This design was run with modified .lib files in place of the original ASAP7 PDK's. Gate delays, capacitances and power were changed (see the excerpt below), so these are not the results of the original ASAP7. The PDK's .lef, .gds and wire RC files are unchanged.

<file path="src/rtl/mux_pkg.sv">
// ---------------------------------------------------------------------------
// mux_pkg
// Shared definitions for the registered N:1 multiplexer family.
//   MODE_FIXED / MODE_SCAN : encoding of the 'mode' input
//   sel_width(n)           : width of a channel index for n channels (min 1)
// ---------------------------------------------------------------------------
package mux_pkg;

    localparam logic MODE_FIXED = 1'b0;
    localparam logic MODE_SCAN  = 1'b1;

    // $clog2(2) is 1 already, but a single-channel caller would get 0.
    // Clamp so a channel index is never zero bits wide.
    function automatic int sel_width(input int n);
        return (n <= 2) ? 1 : $clog2(n);
    endfunction

endpackage

</file>
<file path="src/rtl/mux_ch_sel.sv">
// ---------------------------------------------------------------------------
// mux_ch_sel
// Purely combinational N_CH:1 selector of WIDTH-bit words.
//   in_data  [N_CH*WIDTH] : packed words, channel k at [k*WIDTH +: WIDTH]
//   cur_ch   [SEL_W]      : channel index
//   sel_data [WIDTH]      : selected word (0 if cur_ch >= N_CH)
// ---------------------------------------------------------------------------
module mux_ch_sel
    import mux_pkg::*;
#(
    parameter int N_CH  = 4,
    parameter int WIDTH = 1,
    parameter int SEL_W = sel_width(N_CH)
) (
    input  logic [N_CH*WIDTH-1:0] in_data,
    input  logic [SEL_W-1:0]      cur_ch,
    output logic [WIDTH-1:0]      sel_data
);

    // Compare-and-pick loop rather than an indexed part-select so an
    // out-of-range index yields a defined zero instead of X.
    always_comb begin
        sel_data = '0;
        for (int k = 0; k < N_CH; k++) begin
            if (cur_ch == SEL_W'(k)) begin
                sel_data = in_data[k*WIDTH +: WIDTH];
            end
        end
    end

endmodule

</file>
<file path="src/rtl/mux_nto1_reg.sv">
// ---------------------------------------------------------------------------
// mux_nto1_reg
// N_CH-channel, WIDTH-bit multiplexer with a one-entry registered output and
// a fixed-select or round-robin scan channel pointer (cur_ch).
//
// Ports
//   clk, rst_n            : rising-edge clock, synchronous active-low reset
//   in_data  [N_CH*WIDTH] : producer words, channel k at [k*WIDTH +: WIDTH]
//   in_valid [N_CH]       : producer valids
//   in_ready [N_CH]       : producer readies (combinational, one-hot or zero)
//   mode                  : MODE_FIXED (0) or MODE_SCAN (1)
//   sel, sel_load         : load sel into cur_ch when sel < N_CH
//   out_data [WIDTH]      : registered word
//   out_ch   [SEL_W]      : channel that produced out_data
//   out_valid, out_ready  : consumer handshake
//   out_parity            : XOR of out_data, only with MUX_PARITY_EN defined
//
// Handshake: a word moves on any edge where valid and ready are both high.
// A valid, once raised, holds its data until accepted. The output stage
// accepts a new word when it is empty or being emptied in the same cycle,
// so back-to-back words flow at one per cycle.
// ---------------------------------------------------------------------------
module mux_nto1_reg
    import mux_pkg::*;
#(
    parameter int N_CH  = 4,
    parameter int WIDTH = 1,
    parameter int SEL_W = sel_width(N_CH)
) (
    input  logic                  clk,
    input  logic                  rst_n,
    input  logic [N_CH*WIDTH-1:0] in_data,
    input  logic [N_CH-1:0]       in_valid,
    output logic [N_CH-1:0]       in_ready,
    input  logic                  mode,
    input  logic [SEL_W-1:0]      sel,
    input  logic                  sel_load,
    output logic [WIDTH-1:0]      out_data,
    output logic [SEL_W-1:0]      out_ch,
`ifdef MUX_PARITY_EN
    output logic                  out_parity,
`endif
    output logic                  out_valid,
    input  logic                  out_ready
);

    logic [SEL_W-1:0] cur_ch;
    logic [SEL_W-1:0] cur_ch_next;
    logic [WIDTH-1:0] sel_data;
    logic             cur_valid;
    logic             load_ok;
    logic             xfer;
    logic             sel_ok;

    mux_ch_sel #(
        .N_CH  (N_CH),
        .WIDTH (WIDTH),
        .SEL_W (SEL_W)
    ) u_ch_sel (
        .in_data  (in_data),
        .cur_ch   (cur_ch),
        .sel_data (sel_data)
    );

    assign load_ok = !out_valid || out_ready;
    assign xfer    = rst_n && cur_valid && load_ok;
    assign sel_ok  = int'(sel) < N_CH;

    // Ready is gated by rst_n so producers never see a handshake in a
    // cycle whose edge is about to be consumed by reset.
    always_comb begin
        cur_valid = 1'b0;
        in_ready  = '0;
        for (int k = 0; k < N_CH; k++) begin
            if (cur_ch == SEL_W'(k)) begin
                cur_valid   = in_valid[k];
                in_ready[k] = rst_n && load_ok;
            end
        end
    end

    // Scan advances past a channel after serving it or when it is idle,
    // but waits on a channel that is valid and blocked by a full output.
    // An in-range sel_load always wins over the advance.
    always_comb begin
        cur_ch_next = cur_ch;
        if (sel_load && sel_ok) begin
            cur_ch_next = sel;
        end else if (mode == MODE_SCAN && (xfer || !cur_valid)) begin
            cur_ch_next = (cur_ch == SEL_W'(N_CH - 1)) ? '0 : cur_ch + SEL_W'(1);
        end
    end

    always_ff @(posedge clk) begin
        if (!rst_n) begin
            cur_ch     <= '0;
            out_valid  <= 1'b0;
            out_data   <= '0;
            out_ch     <= '0;
`ifdef MUX_PARITY_EN
            out_parity <= 1'b0;
`endif
        end else begin
            cur_ch <= cur_ch_next;
            if (xfer) begin
                out_valid  <= 1'b1;
                out_data   <= sel_data;
                out_ch     <= cur_ch;
`ifdef MUX_PARITY_EN
                out_parity <= ^sel_data;
`endif
            end else if (out_ready) begin
                // Word consumed with nothing behind it; data/ch stay as-is.
                out_valid <= 1'b0;
            end
        end
    end

endmodule

</file>
<file path="config.mk">
export PLATFORM = asap7
export DESIGN_NAME = mux_nto1_reg
export DESIGN_NICKNAME = d
export VERILOG_FILES = /design/src/rtl/mux_pkg.sv /design/src/rtl/mux_ch_sel.sv /design/src/rtl/mux_nto1_reg.sv
export SDC_FILE = /design/constraint.sdc
export NUM_CORES = 1
export LEC_CHECK = 0
export BUFFER_PORTS_ARGS = -buffer_cell BUFx2_ASAP7_75t_R
export CORE_AREA = 1 1 5.1 5.3
export CORNER = WC
export DETAILED_ROUTE_END_ITERATION = 12
export DIE_AREA = 0 0 6.1 6.3
export PLACE_DENSITY = 0.85
export SYNTH_ARGS = -nofsm -noshare
export SYNTH_HDL_FRONTEND = slang
export SYNTH_HIERARCHICAL = 1
export SYNTH_MINIMUM_KEEP_SIZE = 0
export SYNTH_SLANG_ARGS = --single-unit
export WC_NLDM_LIB_FILES = /design/modified/asap7sc7p5t_AO_RVT_SS_nldm_211120.lib /design/modified/asap7sc7p5t_INVBUF_RVT_SS_nldm_220122.lib /design/modified/asap7sc7p5t_OA_RVT_SS_nldm_211120.lib /design/modified/asap7sc7p5t_SIMPLE_RVT_SS_nldm_211120.lib /design/modified/asap7sc7p5t_SEQ_RVT_SS_nldm_220123.lib
</file>
<file path="constraint.sdc">
# times in ps, capacitances in fF
create_clock -name clk -period 356 [get_ports clk]
set_input_delay 35.6 -clock clk [delete_from_list [all_inputs] [get_ports clk]]
set_output_delay 35.6 -clock clk [all_outputs]
set_load 2 [all_outputs]
</file>
<file path="asap7_excerpts/config.mk">
# Excerpt of asap7/config.mk
# A value set with ?= is a default, which the design's own settings replace.
export DONT_USE_CELLS          = *x1p*_ASAP7* *xp*_ASAP7*
export DONT_USE_CELLS          += SDF* ICG*
export MIN_ROUTING_LAYER       ?= M2
export MIN_CLK_ROUTING_LAYER   ?= M4
export MAX_ROUTING_LAYER       ?= M7
</file>
<file path="asap7_excerpts/tech.lef">
# Excerpt of asap7/lef/asap7_tech_1x_201209.lef
LAYER M2
  TYPE ROUTING ;
  DIRECTION HORIZONTAL ;
  WIDTH 0.018 ;
  PITCH 0.045 0.036 ;
END M2
LAYER M3
  TYPE ROUTING ;
  DIRECTION VERTICAL ;
  PITCH 0.036 ;
  WIDTH 0.018 ;
END M3
LAYER M4
  TYPE ROUTING ;
  DIRECTION HORIZONTAL ;
  PITCH 0.048 ;
  WIDTH 0.024 ;
END M4
LAYER M5
  TYPE ROUTING ;
  DIRECTION VERTICAL ;
  PITCH 0.048 ;
  WIDTH 0.024 ;
END M5
LAYER M6
  TYPE ROUTING ;
  DIRECTION HORIZONTAL ;
  PITCH 0.064 ;
  WIDTH 0.032 ;
END M6
LAYER M7
  TYPE ROUTING ;
  DIRECTION VERTICAL ;
  PITCH 0.064 ;
  WIDTH 0.032 ;
  TYPE ROUTING ;
  DIRECTION VERTICAL ;
END M7
# Excerpt of asap7/lef/asap7sc7p5t_28_R_1x_220121a.lef
SITE asap7sc7p5t
  CLASS CORE ;
  SIZE 0.054 BY 0.270 ;
END asap7sc7p5t
</file>
<file path="asap7_excerpts/setRC.tcl">
# Excerpt of asap7/setRC.tcl
# Resistance in kohm and capacitance in fF, per um of wire. Final timing uses extracted values instead.
set_layer_rc -layer M2 -resistance 4.62311E-02 -capacitance 1.84542E-01
set_layer_rc -layer M3 -resistance 3.63251E-02 -capacitance 1.53955E-01
set_layer_rc -layer M4 -resistance 2.03083E-02 -capacitance 1.89434E-01
set_layer_rc -layer M5 -resistance 1.93005E-02 -capacitance 1.71593E-01
set_layer_rc -layer M6 -resistance 1.18619E-02 -capacitance 1.76146E-01
set_layer_rc -layer M7 -resistance 1.25311E-02 -capacitance 1.47030E-01
set_wire_rc -signal -resistance 3.23151E-02 -capacitance 1.73323E-01
set_wire_rc -clock -resistance 5.13971E-02 -capacitance 1.44549E-01
</file>
<file path="asap7_excerpts/modified/cells.lib">
/* modified .lib: these are not the original PDK's values */
/* Excerpt of the modified library that the flow read. Cells: for some kinds of gate, the type with
   the most total area after synthesis of the first run. Some cells of the worst setup path after
   layout of the first run are included. Some of that path's arcs have their delay table, with only
   the index points near the path's slews and loads. The other tables are samples, cut to their
   first index points. Units and nominal conditions, the same in each file, are given once. Other
   cells, attributes and tables are omitted. */
/* /design/modified/asap7sc7p5t_AO_RVT_SS_nldm_211120.lib (modified) */
library (asap7sc7p5t_AO_RVT_SS_nldm_211120) {
  delay_model : table_lookup;
  capacitive_load_unit (1,ff);
  leakage_power_unit : "1pW";
  time_unit : "1ps";
  voltage_unit : "1V";
  input_threshold_pct_fall : 50;
  input_threshold_pct_rise : 50;
  nom_voltage : 0.63;
  output_threshold_pct_fall : 50;
  output_threshold_pct_rise : 50;
  slew_lower_threshold_pct_fall : 10;
  slew_lower_threshold_pct_rise : 10;
  slew_upper_threshold_pct_fall : 90;
  slew_upper_threshold_pct_rise : 90;
  lu_table_template (delay_template_7x7_x1) {
    variable_1 : input_net_transition;
    variable_2 : total_output_net_capacitance;
  }
  cell (AOI211x1_ASAP7_75t_R) {
    area : 0.17496;
    leakage_power () {
      value : 1517.88;
    }
    pin (Y) {
      direction : output;
      function : "(!A1 * !B * !C) + (!A2 * !B * !C)";
      timing () {
        related_pin : "A1";
        timing_sense : negative_unate;
        timing_type : combinational;
        cell_rise (delay_template_7x7_x1) {
          index_1 ("5, 10, 20");
          index_2 ("0.72, 1.44, 2.88");
          values ( \
            "15.3192, 20.6679, 31.3203", \
            "16.4049, 21.7579, 32.4177", \
            "18.1304, 23.5168, 34.1832" \
          );
        }
      }
    }
    pin (A1) {
      direction : input;
      capacitance : 0.70748;
    }
    pin (A2) {
      direction : input;
      capacitance : 0.783862;
    }
    pin (B) {
      direction : input;
      capacitance : 0.762708;
    }
    pin (C) {
      direction : input;
      capacitance : 0.8411;
    }
  }
}
/* /design/modified/asap7sc7p5t_INVBUF_RVT_SS_nldm_220122.lib (modified) */
library (asap7sc7p5t_INVBUF_RVT_SS_nldm_211120) {
  lu_table_template (delay_template_7x7_x1) {
    variable_1 : input_net_transition;
    variable_2 : total_output_net_capacitance;
  }
  power_lut_template (power_template_7x7_x1) {
    variable_1 : input_transition_time;
    variable_2 : total_output_net_capacitance;
  }
  cell (BUFx12f_ASAP7_75t_R) {
    area : 0.26244;
    leakage_power () {
      value : 10862.8;
    }
    pin (Y) {
      direction : output;
      function : "A";
      internal_power () {
        related_pin : "A";
        rise_power (power_template_7x7_x1) {
          index_1 ("5, 10");
          index_2 ("5.76, 11.52, 23.04");
          values ( \
            "0.673734, 0.700313, 0.723935", \
            "0.665426, 0.691712, 0.71618" \
          );
        }
      }
    }
    pin (A) {
      direction : input;
      capacitance : 2.04524;
    }
  }
  cell (BUFx2_ASAP7_75t_R) {
    area : 0.0729;
    pin (Y) {
      direction : output;
      function : "A";
      timing () {
        related_pin : "A";
        timing_sense : positive_unate;
        timing_type : combinational;
        cell_rise (delay_template_7x7_x1) {
          index_1 ("10, 20");
          index_2 ("1.44, 2.88");
          values ( \
            "30.2498, 36.3694", \
            "34.3815, 40.446" \
          );
        }
      }
    }
    pin (A) {
      direction : input;
      capacitance : 0.47611;
    }
  }
  cell (INVx1_ASAP7_75t_R) {
    area : 0.04374;
    leakage_power () {
      value : 657.657;
    }
    pin (Y) {
      direction : output;
      function : "!A";
    }
    pin (A) {
      direction : input;
      capacitance : 0.503526;
    }
  }
  cell (INVx3_ASAP7_75t_R) {
    area : 0.0729;
    pin (Y) {
      direction : output;
      function : "!A";
      timing () {
        related_pin : "A";
        timing_sense : negative_unate;
        timing_type : combinational;
        cell_rise (delay_template_7x7_x1) {
          index_1 ("40, 80");
          index_2 ("5.76, 11.52, 23.04");
          values ( \
            "34.878, 49.5226, 77.981", \
            "47.0164, 66.1082, 95.5333" \
          );
        }
      }
    }
    pin (A) {
      direction : input;
      capacitance : 1.42869;
    }
  }
}
/* /design/modified/asap7sc7p5t_OA_RVT_SS_nldm_211120.lib (modified) */
library (asap7sc7p5t_OA_RVT_SS_nldm_211120) {
  lu_table_template (delay_template_7x7_x1) {
    variable_1 : input_net_transition;
    variable_2 : total_output_net_capacitance;
  }
  power_lut_template (power_template_7x7_x1) {
    variable_1 : input_transition_time;
    variable_2 : total_output_net_capacitance;
  }
  cell (OA211x2_ASAP7_75t_R) {
    area : 0.11664;
    leakage_power () {
      value : 1705.99;
    }
    pin (Y) {
      direction : output;
      function : "(A1 * B * C) + (A2 * B * C)";
      timing () {
        related_pin : "A1";
        timing_sense : positive_unate;
        timing_type : combinational;
        cell_rise (delay_template_7x7_x1) {
          index_1 ("5, 10, 20");
          index_2 ("1.44, 2.88");
          values ( \
            "32.5372, 38.1482", \
            "33.7304, 39.3277", \
            "36.2771, 41.8908" \
          );
        }
      }
      internal_power () {
        related_pin : "C";
        when : "(!A1 * A2 * B)";
        rise_power (power_template_7x7_x1) {
          index_1 ("5, 10");
          index_2 ("1.44, 2.88");
          values ( \
            "0.073544, 0.0754713", \
            "0.0731983, 0.0751312" \
          );
        }
      }
    }
    pin (A1) {
      direction : input;
      capacitance : 0.389165;
    }
    pin (A2) {
      direction : input;
      capacitance : 0.414007;
    }
    pin (B) {
      direction : input;
      capacitance : 0.31385;
    }
    pin (C) {
      direction : input;
      capacitance : 0.322634;
    }
  }
}
/* /design/modified/asap7sc7p5t_SIMPLE_RVT_SS_nldm_211120.lib (modified) */
library (asap7sc7p5t_SIMPLE_RVT_SS_nldm_211120) {
  lu_table_template (delay_template_7x7_x1) {
    variable_1 : input_net_transition;
    variable_2 : total_output_net_capacitance;
  }
  cell (AND3x1_ASAP7_75t_R) {
    area : 0.08748;
    leakage_power () {
      value : 2141.08;
    }
    pin (Y) {
      direction : output;
      function : "(A * B * C)";
      timing () {
        related_pin : "A";
        timing_sense : positive_unate;
        timing_type : combinational;
        cell_rise (delay_template_7x7_x1) {
          index_1 ("20, 40, 80, 160");
          index_2 ("0.72, 1.44");
          values ( \
            "33.474, 38.8742", \
            "38.8655, 44.2487", \
            "47.1538, 52.6843", \
            "59.07, 64.7439" \
          );
        }
      }
    }
    pin (A) {
      direction : input;
      capacitance : 0.559641;
    }
    pin (B) {
      direction : input;
      capacitance : 0.521356;
    }
    pin (C) {
      direction : input;
      capacitance : 0.52055;
    }
  }
  cell (NAND2x1_ASAP7_75t_R) {
    area : 0.08748;
    leakage_power () {
      value : 989.303;
    }
    pin (Y) {
      direction : output;
      function : "(!A) + (!B)";
      timing () {
        related_pin : "A";
        timing_sense : negative_unate;
        timing_type : combinational;
        cell_rise (delay_template_7x7_x1) {
          index_1 ("5, 10");
          index_2 ("0.72, 1.44");
          values ( \
            "9.66157, 12.7251", \
            "10.7228, 13.8127" \
          );
        }
      }
    }
    pin (A) {
      direction : input;
      capacitance : 0.841658;
    }
    pin (B) {
      direction : input;
      capacitance : 0.841244;
    }
  }
  cell (NOR3x1_ASAP7_75t_R) {
    area : 0.16038;
    leakage_power () {
      value : 1984.09;
    }
    pin (Y) {
      direction : output;
      function : "(!A * !B * !C)";
      timing () {
        related_pin : "A";
        timing_sense : negative_unate;
        timing_type : combinational;
        cell_rise (delay_template_7x7_x1) {
          index_1 ("5, 10, 20");
          index_2 ("0.72, 1.44, 2.88");
          values ( \
            "10.4222, 14.0337, 21.0563", \
            "11.2215, 14.8721, 21.9328", \
            "13.1719, 16.7213, 23.8602" \
          );
        }
      }
    }
    pin (A) {
      direction : input;
      capacitance : 1.28612;
    }
    pin (B) {
      direction : input;
      capacitance : 1.2467;
    }
    pin (C) {
      direction : input;
      capacitance : 1.19978;
    }
  }
  cell (OR3x1_ASAP7_75t_R) {
    area : 0.08748;
    leakage_power () {
      value : 1177.71;
    }
    pin (Y) {
      direction : output;
      function : "(A) + (B) + (C)";
      timing () {
        related_pin : "A";
        timing_sense : positive_unate;
        timing_type : combinational;
        cell_rise (delay_template_7x7_x1) {
          index_1 ("5, 10");
          index_2 ("0.72, 1.44, 2.88");
          values ( \
            "15.5931, 19.5434, 27.113", \
            "17.0068, 20.9765, 28.5817" \
          );
        }
      }
    }
    pin (A) {
      direction : input;
      capacitance : 0.554671;
    }
    pin (B) {
      direction : input;
      capacitance : 0.516012;
    }
    pin (C) {
      direction : input;
      capacitance : 0.516538;
    }
  }
}
/* /design/modified/asap7sc7p5t_SEQ_RVT_SS_nldm_220123.lib (modified) */
library (asap7sc7p5t_SEQ_RVT_SS_nldm_220123) {
  lu_table_template (delay_template_7x7) {
    variable_1 : input_net_transition;
    variable_2 : total_output_net_capacitance;
  }
  power_lut_template (passive_power_template_7x1) {
    variable_1 : input_transition_time;
  }
  cell (DFFHQNx1_ASAP7_75t_R) {
    area : 0.2916;
    leakage_power () {
      value : 2927.86;
    }
    pin (QN) {
      direction : output;
      function : "IQN";
      timing () {
        related_pin : "CLK";
        timing_sense : non_unate;
        timing_type : rising_edge;
        cell_fall (delay_template_7x7) {
          index_1 ("20, 40");
          index_2 ("1.44, 2.88, 5.76");
          values ( \
            "57.0484, 66.0747, 79.221", \
            "61.7595, 70.7878, 83.9364" \
          );
        }
      }
    }
    pin (CLK) {
      direction : input;
      capacitance : 0.321579;
      internal_power () {
        when : "(!D * !QN)";
        fall_power (passive_power_template_7x1) {
          index_1 ("5, 10, 20");
          values ( \
            "0.266268, 0.265027, 0.26261" \
          );
        }
      }
    }
    pin (D) {
      direction : input;
      capacitance : 0.377803;
    }
    ff (IQN,IQNN) {
      clocked_on : "CLK";
      next_state : "!D";
    }
  }
}
</file>
Results with the modified .lib:
### After elaboration in Yosys (flattened, before gate mapping)

Index checks and enable logic that the tools add are counted.
W data, S select, Z words.

| cells by class | value |
|---|---|
| add/subtract/negate cells | 1 |
| eq/ne operators | 3 |
| mux-type cells | 17 |
| reductions and logical operators | 11 |

Operators by type and width:

| operator | count |
|---|---|
| $mux W1 | 14 |
| $mux W2 | 3 |
| $eq A2 B2 Y1 const B | 2 |
| $logic_and A1 B1 Y1 | 4 |
| $reduce_bool A2 Y1 | 2 |
| $add A2 B1 Y2 const B | 1 |
| $eq A2 B1 Y1 const B | 1 |
| $logic_not A1 Y1 | 2 |
| $logic_not A2 Y1 | 1 |
| $logic_or A1 B1 Y1 | 2 |

| storage, ports and cells | value |
|---|---|
| register bits after elaboration | 6 |
| output and inout port bits | 8 |
| logic and storage cells | 36 |

### Logic depth before layout (Yosys ltp)

Gate-level depths: netlist of the first run.

| depth | value |
|---|---|
| word-level depth | 11 |
| mapped depth | 8 |
| gate-level depth less buffers | 7 |

### By module

Netlist of the first run, hierarchy kept.

By module, submodules not included:

| module | instances | cells an instance | area each (µm²) |
|---|---|---|---|
| mux_nto1_reg | 1 | 55 | 6.984 |
| mux_ch_sel | 1 | 8 | 0.685 |

### Worst setup path after synthesis of the first run

OpenSTA, ideal clock, no wires.

| timing | value |
|---|---|
| path type | register to register |
| start point | register cur_ch[1] |
| end point | register out_ch[1] |
| setup time | 5.6 ps |
| arrival | 273.9 ps |
| data required time | 350.4 ps |
| slack | 76.5 ps |
| cell stages (with the launch flop) | 7 |
| period minus slack after synthesis | 279.5 ps |
| cells stage by stage | DFFHQNx1 > BUFx12f > NAND2x2 > OA211x2 > OR4x1 > OA211x2 > BUFx6f |

| on the way | value |
|---|---|
| longest elaborated chain between the ends | 7 |
| elaborated cells on any way between the ends | 10 |
| those cells by class | eq/ne (3); mux (4); reduce/logical (3) |

RTL lines:

| what | line | text |
|---|---|---|
| start: declaration | mux_nto1_reg.sv:47 | `logic [SEL_W-1:0] cur_ch;` |
| start signal: assignment | mux_nto1_reg.sv:104 | `cur_ch <= cur_ch_next;` |
| $logic_not A2 Y1 | mux_nto1_reg.sv:75 | `if (cur_ch == SEL_W'(k)) begin` |
| $mux W1 (4 in a row) | mux_nto1_reg.sv:75 |  |
| $logic_and A1 B1 Y1 (2 in a row) | mux_nto1_reg.sv:66 | `assign xfer = rst_n && cur_valid && load_ok;` |
| end signal: assignment | mux_nto1_reg.sv:108 | `out_ch <= cur_ch;` |
| end: declaration | mux_nto1_reg.sv:39 | `output logic [SEL_W-1:0] out_ch,` |

Several ways; a longest one is shown, not always the timed one.
A chain may end at the register's enable or synchronous reset.

### Worst setup path in the final report of the first run

| timing | value |
|---|---|
| start point | register cur_ch[0] |
| end point | output in_ready[1] |

| on the way | value |
|---|---|
| longest elaborated chain between the ends | 2 |

RTL lines:

| what | line | text |
|---|---|---|
| $eq A2 B1 Y1 | mux_nto1_reg.sv:75 |  |
| $mux W1 | mux_nto1_reg.sv:75 |  |
| end: declaration | mux_nto1_reg.sv:34 | `output logic [N_CH-1:0] in_ready,` |

No other way between the ends.

### Cells and area after synthesis of the first run, for the excerpt's cell types

Cells by type:

| library cell | count | area of all instances (µm²) |
|---|---|---|
| DFFHQNx1 | 6 | 1.750 |
| OA211x2 | 8 | 0.933 |
| BUFx12f | 2 | 0.525 |
| INVx1 | 12 | 0.525 |
| AOI211x1 | 2 | 0.350 |
| NAND2x1 | 4 | 0.350 |
| OR3x1 | 4 | 0.350 |
| AND3x1 | 3 | 0.262 |
| NOR3x1 | 1 | 0.160 |
| BUFx2 | 1 | 0.073 |
| INVx3 | 1 | 0.073 |
| types not in the excerpt (14) | 19 | 2.318 |
| total | 63 | 7.669 |

### Slew, load and delay along the final worst setup path of the first run

With extracted wires. A load is pins plus wire; the timer also models wire resistance, so a delay can differ from the table's value at that load.

| launch | value |
|---|---|
| path type | register to output |
| clock arrival at the launching flip-flop | 60.1 ps |

Arcs:

| library cell | arc | transitions | wire delay to the input (ps) | input transition (ps) | fanout | load (fF) | arc delay (ps) | arrival at the output (ps) |
|---|---|---|---|---|---|---|---|---|
| DFFHQNx1 | CLK->QN | rise->fall | 0.0 | 21.6 | 7 | 5.49 | 78.0 | 138.0 |
| INVx3 | A->Y | fall->rise | 0.7 | 56.6 | 9 | 6.44 | 41.7 | 180.4 |
| AND3x1 | A->Y | rise->rise | 0.4 | 52.1 | 1 | 0.49 | 39.6 | 220.5 |
| BUFx2 | A->Y | rise->rise | 0.0 | 17.4 | 1 | 2.14 | 36.2 | 256.7 |

| at the end point | value |
|---|---|
| arrival | 256.9 ps |
| data required time | 320.4 ps |
| slack | 63.5 ps |

Results with the modified .lib:
==> results by group, run 1 <==
Finish
  • Diode count: 0
  • Synthesis-to-finish area growth: 22.4%
  • Layout cell share with drive strength beyond 1: 0.537
  • Filler cells: 102
  • Nets: 99

Hold path
  • Hold Crit Class: input pin to flip-flop
  • Hold endpoint: cur_ch[0]$_SDFFE_PN0P_
  • Hold Crit Start: sel[0]
  • Hold depth: 2

Power and ir drop
  • Net Sw Power: 15.2 µW
  • Pleak: 0.0972 µW
  • Max VDD drop: 1.02 mV
  • Clock Power Share: 0.277
  • Internal: 22.9 µW
  • Sequential share of power: 0.327
  • Gate power share: 0.396
  • PD cells: 4070 nW/µm²
  • Switching part of the total: 0.398

Job
  • Max-cap violations: 0

Synth
  • Synth unique cells: 25
  • Mapped Cells: 63
  • Mapped Area: 7.67 µm²
  • Top cell type's share of synthesized area: 0.228
  • Area leader, netlist: DFFHQNx1
  • Main area contributors after synthesis: DFFHQNx1 (23%), OA211x2 (12%), BUFx12f (6.8%)
  • Part of the Yosys area used for sequential elements: 0.228
  • Syn nets: 78
  • Mean Syn Cell Area: 0.122 µm²
  • Yosys warns: 33
  • Seq cells post-synth: 6

Clock tree
  • # hold bufs at CTS: 0
  • Clock transition at the registers of the reported paths: 22 ps
  • CTS Root Cell: BUFx2
  • Setup bufs post-CTS: 0
  • Cts repair resizes: 0
  • CTS Buf Count: 3
  • H-tree levels: 1
  • CTS tree: done
  • Clk sinks: 6
  • Worst-case clock buffer depth: 2
  • Skew-Pair Late Insertion Delay: 60 ps

Route
  • Final wirelength: 148 µm
  • Via-per-instance ratio: 5.51
  • Wire length on M3: 68 µm
  • Post-route ant nets: 0
  • WL M2: 51 µm
  • Initial drt markers: 1
  • Top Metal Used: M5
  • M4 wire length: 13 µm
  • DRT Pass-1 Iters: 2
  • Residual DRC: 0
  • Drt wl/cell: 1.32 µm
  • Vias post-DR: 617

Placed design
  • GP Congestion: 0.461
  • Dpl hpwl: 119 µm
  • # port buffers: 22

Timing
  • Final setup viols: 0
  • Worst slew pin tran: 98.6 ps
  • Min cycle time layout: 292 ps
  • Hold_ws: 14.9 ps
  • Final period utilization: 0.822
  • FMAX: 3420 MHz
  • Max-slew violation count: 0
  • Fin Clk Skew: 3.82 ps
  • Final hold vios: 0
  • RSZ-0062 raised after global routing: no
  • Setup TNS Final: 0 ps
  • Slew headroom: 0.692

GRT
  • Grt total ovfl: 0
  • Gr usage total: 0.0504
  • First-pass GRT wire length: 242 µm
  • Vias in the first global route: 615
  • Largest net degree at the start of global routing: 10

Worst setup path
  • Critical-path top delay cell: DFFHQNx1
  • Flop2flop setup slack: 68 ps
  • Biggest cell delay along the critical path: 78 ps
  • Critical path's top delay family: flip-flops
  • CP Capture Type: output pin
  • WS Path Type: flip-flop to output pin
  • Reg-to-reg startpoint: cur_ch[1]$_SDFFE_PN0P_
  • Critical path buffers and inverters: 2
  • CP required: 320 ps
  • Cells along the critical path: INVx3 > AND3x1 > BUFx2
  • R2r worst-path depth: 7
  • R2R Path End: out_data$_SDFFE_PN0P_
  • Startpoint types: flip-flop
  • Arrival @ worst endpoint: 257 ps
  • Worst-path maximum fanout: 9

Die
  • Die area: 38.4 µm²
  • Rows: 15
  • Die height: 6.30 µm
  • Number of I/O pins: 23
  • Core area: 16.4 µm²
  • Initial Util: 0.468
  • DIE WIDTH: 6.10 µm

Status
  • Status: finished clean
[layout make-up]
type	instances	area [µm²]	share of cell area
Clock buffer	3	0.219	0.0233
Tap cell	30	0.875	0.0932
Multi-Input combinational cell	37	4.20	0.447
Sequential cell	6	1.75	0.186
Timing Repair Buffer	22	1.60	0.171
Inverter	14	0.744	0.0792
[synth_stat cells (all sizes together)]
cell / instances
AND2: 2
AND3: 3
AO21: 1
AO32: 1
AOI211: 2
BUF: 6
DFFHQN: 6
INV: 14
NAND2: 5
NOR2: 1
NOR3: 1
OA21: 3
OA211: 8
OA31: 1
OAI21: 2
OAI22: 1
OR3: 4
OR4: 2
[worst register-to-register path: cells and delay by family (launching register included)]
family / cells / stage delay [ps]
buf+inv: 3 / 59
flops: 1 / 90
compound gates: 2 / 63
simple gates: 2 / 64
[cells by family after synthesis]
logic type | after synthesis | synth area share
compound gates | 19 | 0.312
buf+inv | 20 | 0.224
flops | 6 | 0.228
simple gates | 18 | 0.236
[how the worst max path moves through the flow]
stage / start / to / slack, ps / depth (start not counted)
floorplan: cur_ch[1]$_SDFFE_PN0P_ / out_ch[1]$_SDFFE_PN0P_ / 76 / 6
global placement: cur_ch[1]$_SDFFE_PN0P_ / out_data$_SDFFE_PN0P_ / 71 / 7
detailed placement: cur_ch[1]$_SDFFE_PN0P_ / out_data$_SDFFE_PN0P_ / 66 / 7
CTS: cur_ch[0]$_SDFFE_PN0P_ / in_ready[1] / 65 / 3
global route: cur_ch[0]$_SDFFE_PN0P_ / in_ready[1] / 55 / 3
finish: cur_ch[0]$_SDFFE_PN0P_ / in_ready[1] / 64 / 3
[placed cells by master, fill, tap and decap left out, types with 2 or more instances in the layout]
cell type / n
OA21x2: 3
INVx1: 12
OAI21x1: 2
NAND2x1: 4
DFFHQNx1: 6
OA211x2: 8
AOI211x1: 2
OR3x1: 4
BUFx2: 25
AND2x2: 2
AND3x1: 3
[sequential cells by signal (all words and copies together) (netlist names)]
signal	cells
out_data	1
cur_ch	2
out_valid	1
out_ch	2
[per-stage QoR]
step           cell area [µm²]  utilization  std cells  total power, µW  worst slack, ps
6_report                  9.39        0.572        112             38.2             63.5
5_1_grt                   9.39        0.572        112             40.0             55.4
4_1_cts                   9.39        0.572        112             38.2             64.9
3_5_place_dp              9.17        0.559        109             27.8             66.4
3_3_place_gp              9.17        0.559        109             27.7             70.9
2_1_floorplan             7.67            -         63             25.9             76.5
[power groups by stage]
stage / sequential [µW] / clock [µW] / combinational, µW
after floorplan: 11.8 / 0 / 14.1
after global routing: 12.6 / 11.3 / 16.1
after CTS: 12.5 / 10.5 / 15.1
after global placement: 12.7 / 0 / 14.9
final: 12.5 / 10.6 / 15.1
after detailed placement: 12.7 / 0 / 15.0
[routing by layer]
layer	global-route usage	up-vias
M1	-	252
M2	0.0919	308
M3	0.0952	41
M4	0.0195	16
M5	0.0413	0
M6	0	0
M7	0	-
Note: power is estimated with default switching activity, not from simulation.
==> run 2: changes to the inputs <==
- ABC_AREA: unset -> 1
- CORE_AREA: 1 1 5.1 5.3 -> unset
- CORE_UTILIZATION: unset -> 50
- DIE_AREA: 0 0 6.1 6.3 -> unset
- PLACE_DENSITY: 0.85 -> 0.87
- clock period: 356 -> 270 ps (I/O delays scaled with it)
Results with the modified .lib:
==> run 2 against run 1 <==
Against the previous run: clock skew is 1.8 ps lower; die area is 0.48% higher; synthesized cell count is 7.9% higher; flip-flop and latch count stayed put; global-route usage is 0.70 points higher; final cell count is 17% higher; synthesized area is 16% higher; combinational power is 110% higher; first-iteration DRC count grew to 14 times the previous value.
==> results by group, run 2 <==
Synth
  • Mapped Cells: 68
  • Part of the Yosys area used for sequential elements: 0.197
  • Top cell type's share of synthesized area: 0.197
  • Yosys warns: 33
  • Syn nets: 83
  • Synth unique cells: 20
  • Main area contributors after synthesis: DFFHQNx1 (20%), NAND2x2 (15%), AOI21x1 (7.9%)
  • Mapped Area: 8.88 µm²
  • Asr flop ratio synth: 0
  • Top_reg_cell synth: DFFHQNx1
  • Top cells by count, synth: NAND2x2 (9), INVx1 (8), AOI21x1 (6), DFFHQNx1 (6), NAND2x1 (6)
  • Count leader, synth: NAND2x2
  • Mean Syn Cell Area: 0.131 µm²
  • Seq cells post-synth: 6
  • Area leader, netlist: DFFHQNx1

Placed design
  • # port buffers: 22
  • Pre-CTS WS: 9.21 ps
  • Placed Area: 10.9 µm²
  • GP Congestion: 0.470
  • Dpl hpwl: 124 µm
  • Inst Count DP: 119

Timing
  • FMAX: 3780 MHz
  • Fin Clk Skew: 2.04 ps
  • Final WS setup: 5.30 ps
  • Max-slew violation count: 0
  • Min cycle time layout: 265 ps
  • Final setup viols: 0
  • Final period utilization: 0.980
  • Final hold vios: 0
  • RSZ-0062 raised after global routing: yes
  • Worst slew pin tran: 60.1 ps
  • Slew headroom: 0.812
  • Setup TNS Final: 0 ps

Route
  • Initial drt markers: 14
  • DRT Pass-1 Iters: 2
  • Final wirelength: 149 µm
  • Drt wl/cell: 1.14 µm
  • Vias post-DR: 621
  • Post-route ant nets: 0
  • Via-per-instance ratio: 4.74
  • Residual DRC: 0

Hold path
  • Hold depth: 4
  • Hold Crit Class: input pin to flip-flop
  • Hold endpoint: cur_ch[1]$_SDFFE_PN0P_
  • Hold Crit Start: mode

Finish
  • Non-filler cells, final: 131
  • Regs by FF count: cur_ch: 2 flops, out_ch: 2 flops
  • Filler cells: 99
  • Multi-input combinational cell area: 5.41 µm²
  • Final instance area: 12.0 µm²
  • Synthesis-to-finish area growth: 35.6%
  • Commonest non-fill, non-tap cell in the layout: BUFx2
  • FF+latch area: 1.78 µm²
  • Layout cell share with drive strength beyond 1: 0.574
  • Most frequent cells in the layout: BUFx2 (21), BUFx3 (13), NAND2x2 (9)
  • Diode count: 0
  • Nets: 118

Worst setup path
  • Critical path's top delay family: buffers and inverters
  • Critical-path top delay cell: DFFHQNx1
  • Reg-to-reg startpoint: cur_ch[0]$_SDFFE_PN0P_
  • WS Path Type: flip-flop to output pin
  • CP Capture Type: output pin
  • R2r worst-path depth: 9
  • Critical path buffers and inverters: 2
  • Biggest cell delay along the critical path: 58 ps
  • Cells along the critical path: OAI21x1 > BUFx6f > NOR2x1 > BUFx3
  • Arrival @ worst endpoint: 238 ps
  • Worst-path maximum fanout: 3
  • R2R Path End: out_ch[1]$_SDFFE_PN0P_
  • CP required: 243 ps
  • Startpoint types: flip-flop
  • Flop2flop setup slack: 11 ps

Clock tree
  • Clock transition at the registers of the reported paths: 19 ps
  • CTS tree: done
  • # hold bufs at CTS: 0
  • CTS Buf Count: 3
  • CTS Root Cell: BUFx2
  • Clk sinks: 6
  • H-tree levels: 1
  • Skew-Pair Late Insertion Delay: 59 ps
  • Worst-case clock buffer depth: 2

GRT
  • Vias in the first global route: 657
  • Grt M2 use: 0.112
  • Gr busiest metal: M2
  • M3 global-route usage: 0.110
  • First-pass GRT wire length: 264 µm
  • Largest net degree at the start of global routing: 8
  • Grt total ovfl: 0
  • Gr usage total: 0.0574
  • Routing usage on M4: 0.0328

Power and ir drop
  • Net Sw Power: 26.8 µW
  • Pleak: 0.140 µW
  • Internal: 35.0 µW
  • Clock Power Share: 0.221
  • Sequential share of power: 0.274
  • Max VDD drop: 2.02 mV
  • Gate power share: 0.505
  • Switching part of the total: 0.433
  • Pwr Total: 62.0 µW
  • PD cells: 5150 nW/µm²

Die
  • Number of I/O pins: 23
  • Core area: 16.8 µm²
  • Die area: 38.6 µm²
  • Die height: 6.21 µm
  • Rows: 15
  • Initial Util: 0.527
  • DIE WIDTH: 6.21 µm

Status
  • Status: finished clean

Job
  • Max-cap violations: 0
[run 2: changes by cell type in the layout (fill, tap and decap cells not counted), sizes merged, moves of 2 or more]
cell    previous run  this run
OA211              8         0
BUF               25        36
OAI21              2         5
OR3                4         0
NAND3              0         6
OR4                2         0
NOR2               1         5
AND2               2         0
OA21               3         1
AOI21              0         6
AOI211             2         0
NAND2              5        15
[run 2: through the flow]
step                      hold WS (ps)   util
after floorplan                   42.4      -
after global placement            51.9  0.645
after detailed placement          51.6  0.645
after CTS                         9.73  0.705
after global routing              9.80  0.715
final                             9.22  0.715
[run 2: timing repair]
action	CTS	global route
endpoints found under the setup margin	4	7
setup buffers	8	1
pin swaps	1	1
resized for setup	2	5
endpoints found under the hold margin	0	0
[run 2: cell type report]
| type | count | share of cell area |
|---|---|---|
| Tap cell | 30 | 0.0726 |
| Multi-Input combinational cell | 44 | 0.449 |
| Timing Repair Buffer | 33 | 0.225 |
| Clock buffer | 3 | 0.0182 |
| Sequential cell | 6 | 0.148 |
| Inverter | 15 | 0.0872 |
[run 2: worst max-delay path by stage]
stage / start / endpoint / slack, ps / depth (start not counted)
6_report: out_valid$_SDFFE_PN0P_ / in_ready[0] / 5 / 4
5_1_grt: out_valid$_SDFFE_PN0P_ / in_ready[3] / -5 / 4
4_1_cts: out_valid$_SDFFE_PN0P_ / in_ready[0] / 3 / 4
3_5_place_dp: cur_ch[1]$_SDFFE_PN0P_ / out_ch[1]$_SDFFE_PN0P_ / 9 / 8
3_3_place_gp: cur_ch[1]$_SDFFE_PN0P_ / cur_ch[0]$_SDFFE_PN0P_ / 13 / 8
2_1_floorplan: cur_ch[1]$_SDFFE_PN0P_ / cur_ch[0]$_SDFFE_PN0P_ / 48 / 9
[run 2: logic make-up (layout without fill, tap and decap cells)]
| logic type | count (synthesis) | after routing | share of synthesized area |
|---|---|---|---|
| buf+inv | 18 | 51 | 0.194 |
| flops | 6 | 6 | 0.197 |
| compound gates | 14 | 14 | 0.176 |
| simple gates | 30 | 30 | 0.433 |
[run 2: per-layer routing]
layer	wire length, µm	up-vias	part of all wire
M7	0	-	0
M6	0	0	0
M5	11	0	0.074
M4	16	16	0.11
M3	68	30	0.46
M2	52	302	0.35
M1	-	273	-
[run 2: power groups by stage]
stage                     Sequential, µW  Clock, µW  Combinational (µW)
after global placement              18.0          0                26.4
final                               17.0       13.7                31.3
after CTS                           17.0       13.9                30.8
after detailed placement            18.1          0                26.6
after floorplan                     15.9          0                24.1
after global routing                17.2       14.6                33.1
[run 2: worst reg2reg max path, stage delays in order (launching register included)]
cell and delay (ps):
DFFHQNx2 81, BUFx3 50, NOR2x1 16, NAND2x1 14
NAND2x2 12, INVx4 13, NAND2x2 9, NAND2x2 18
OAI21x1 19, AOI21x1 15
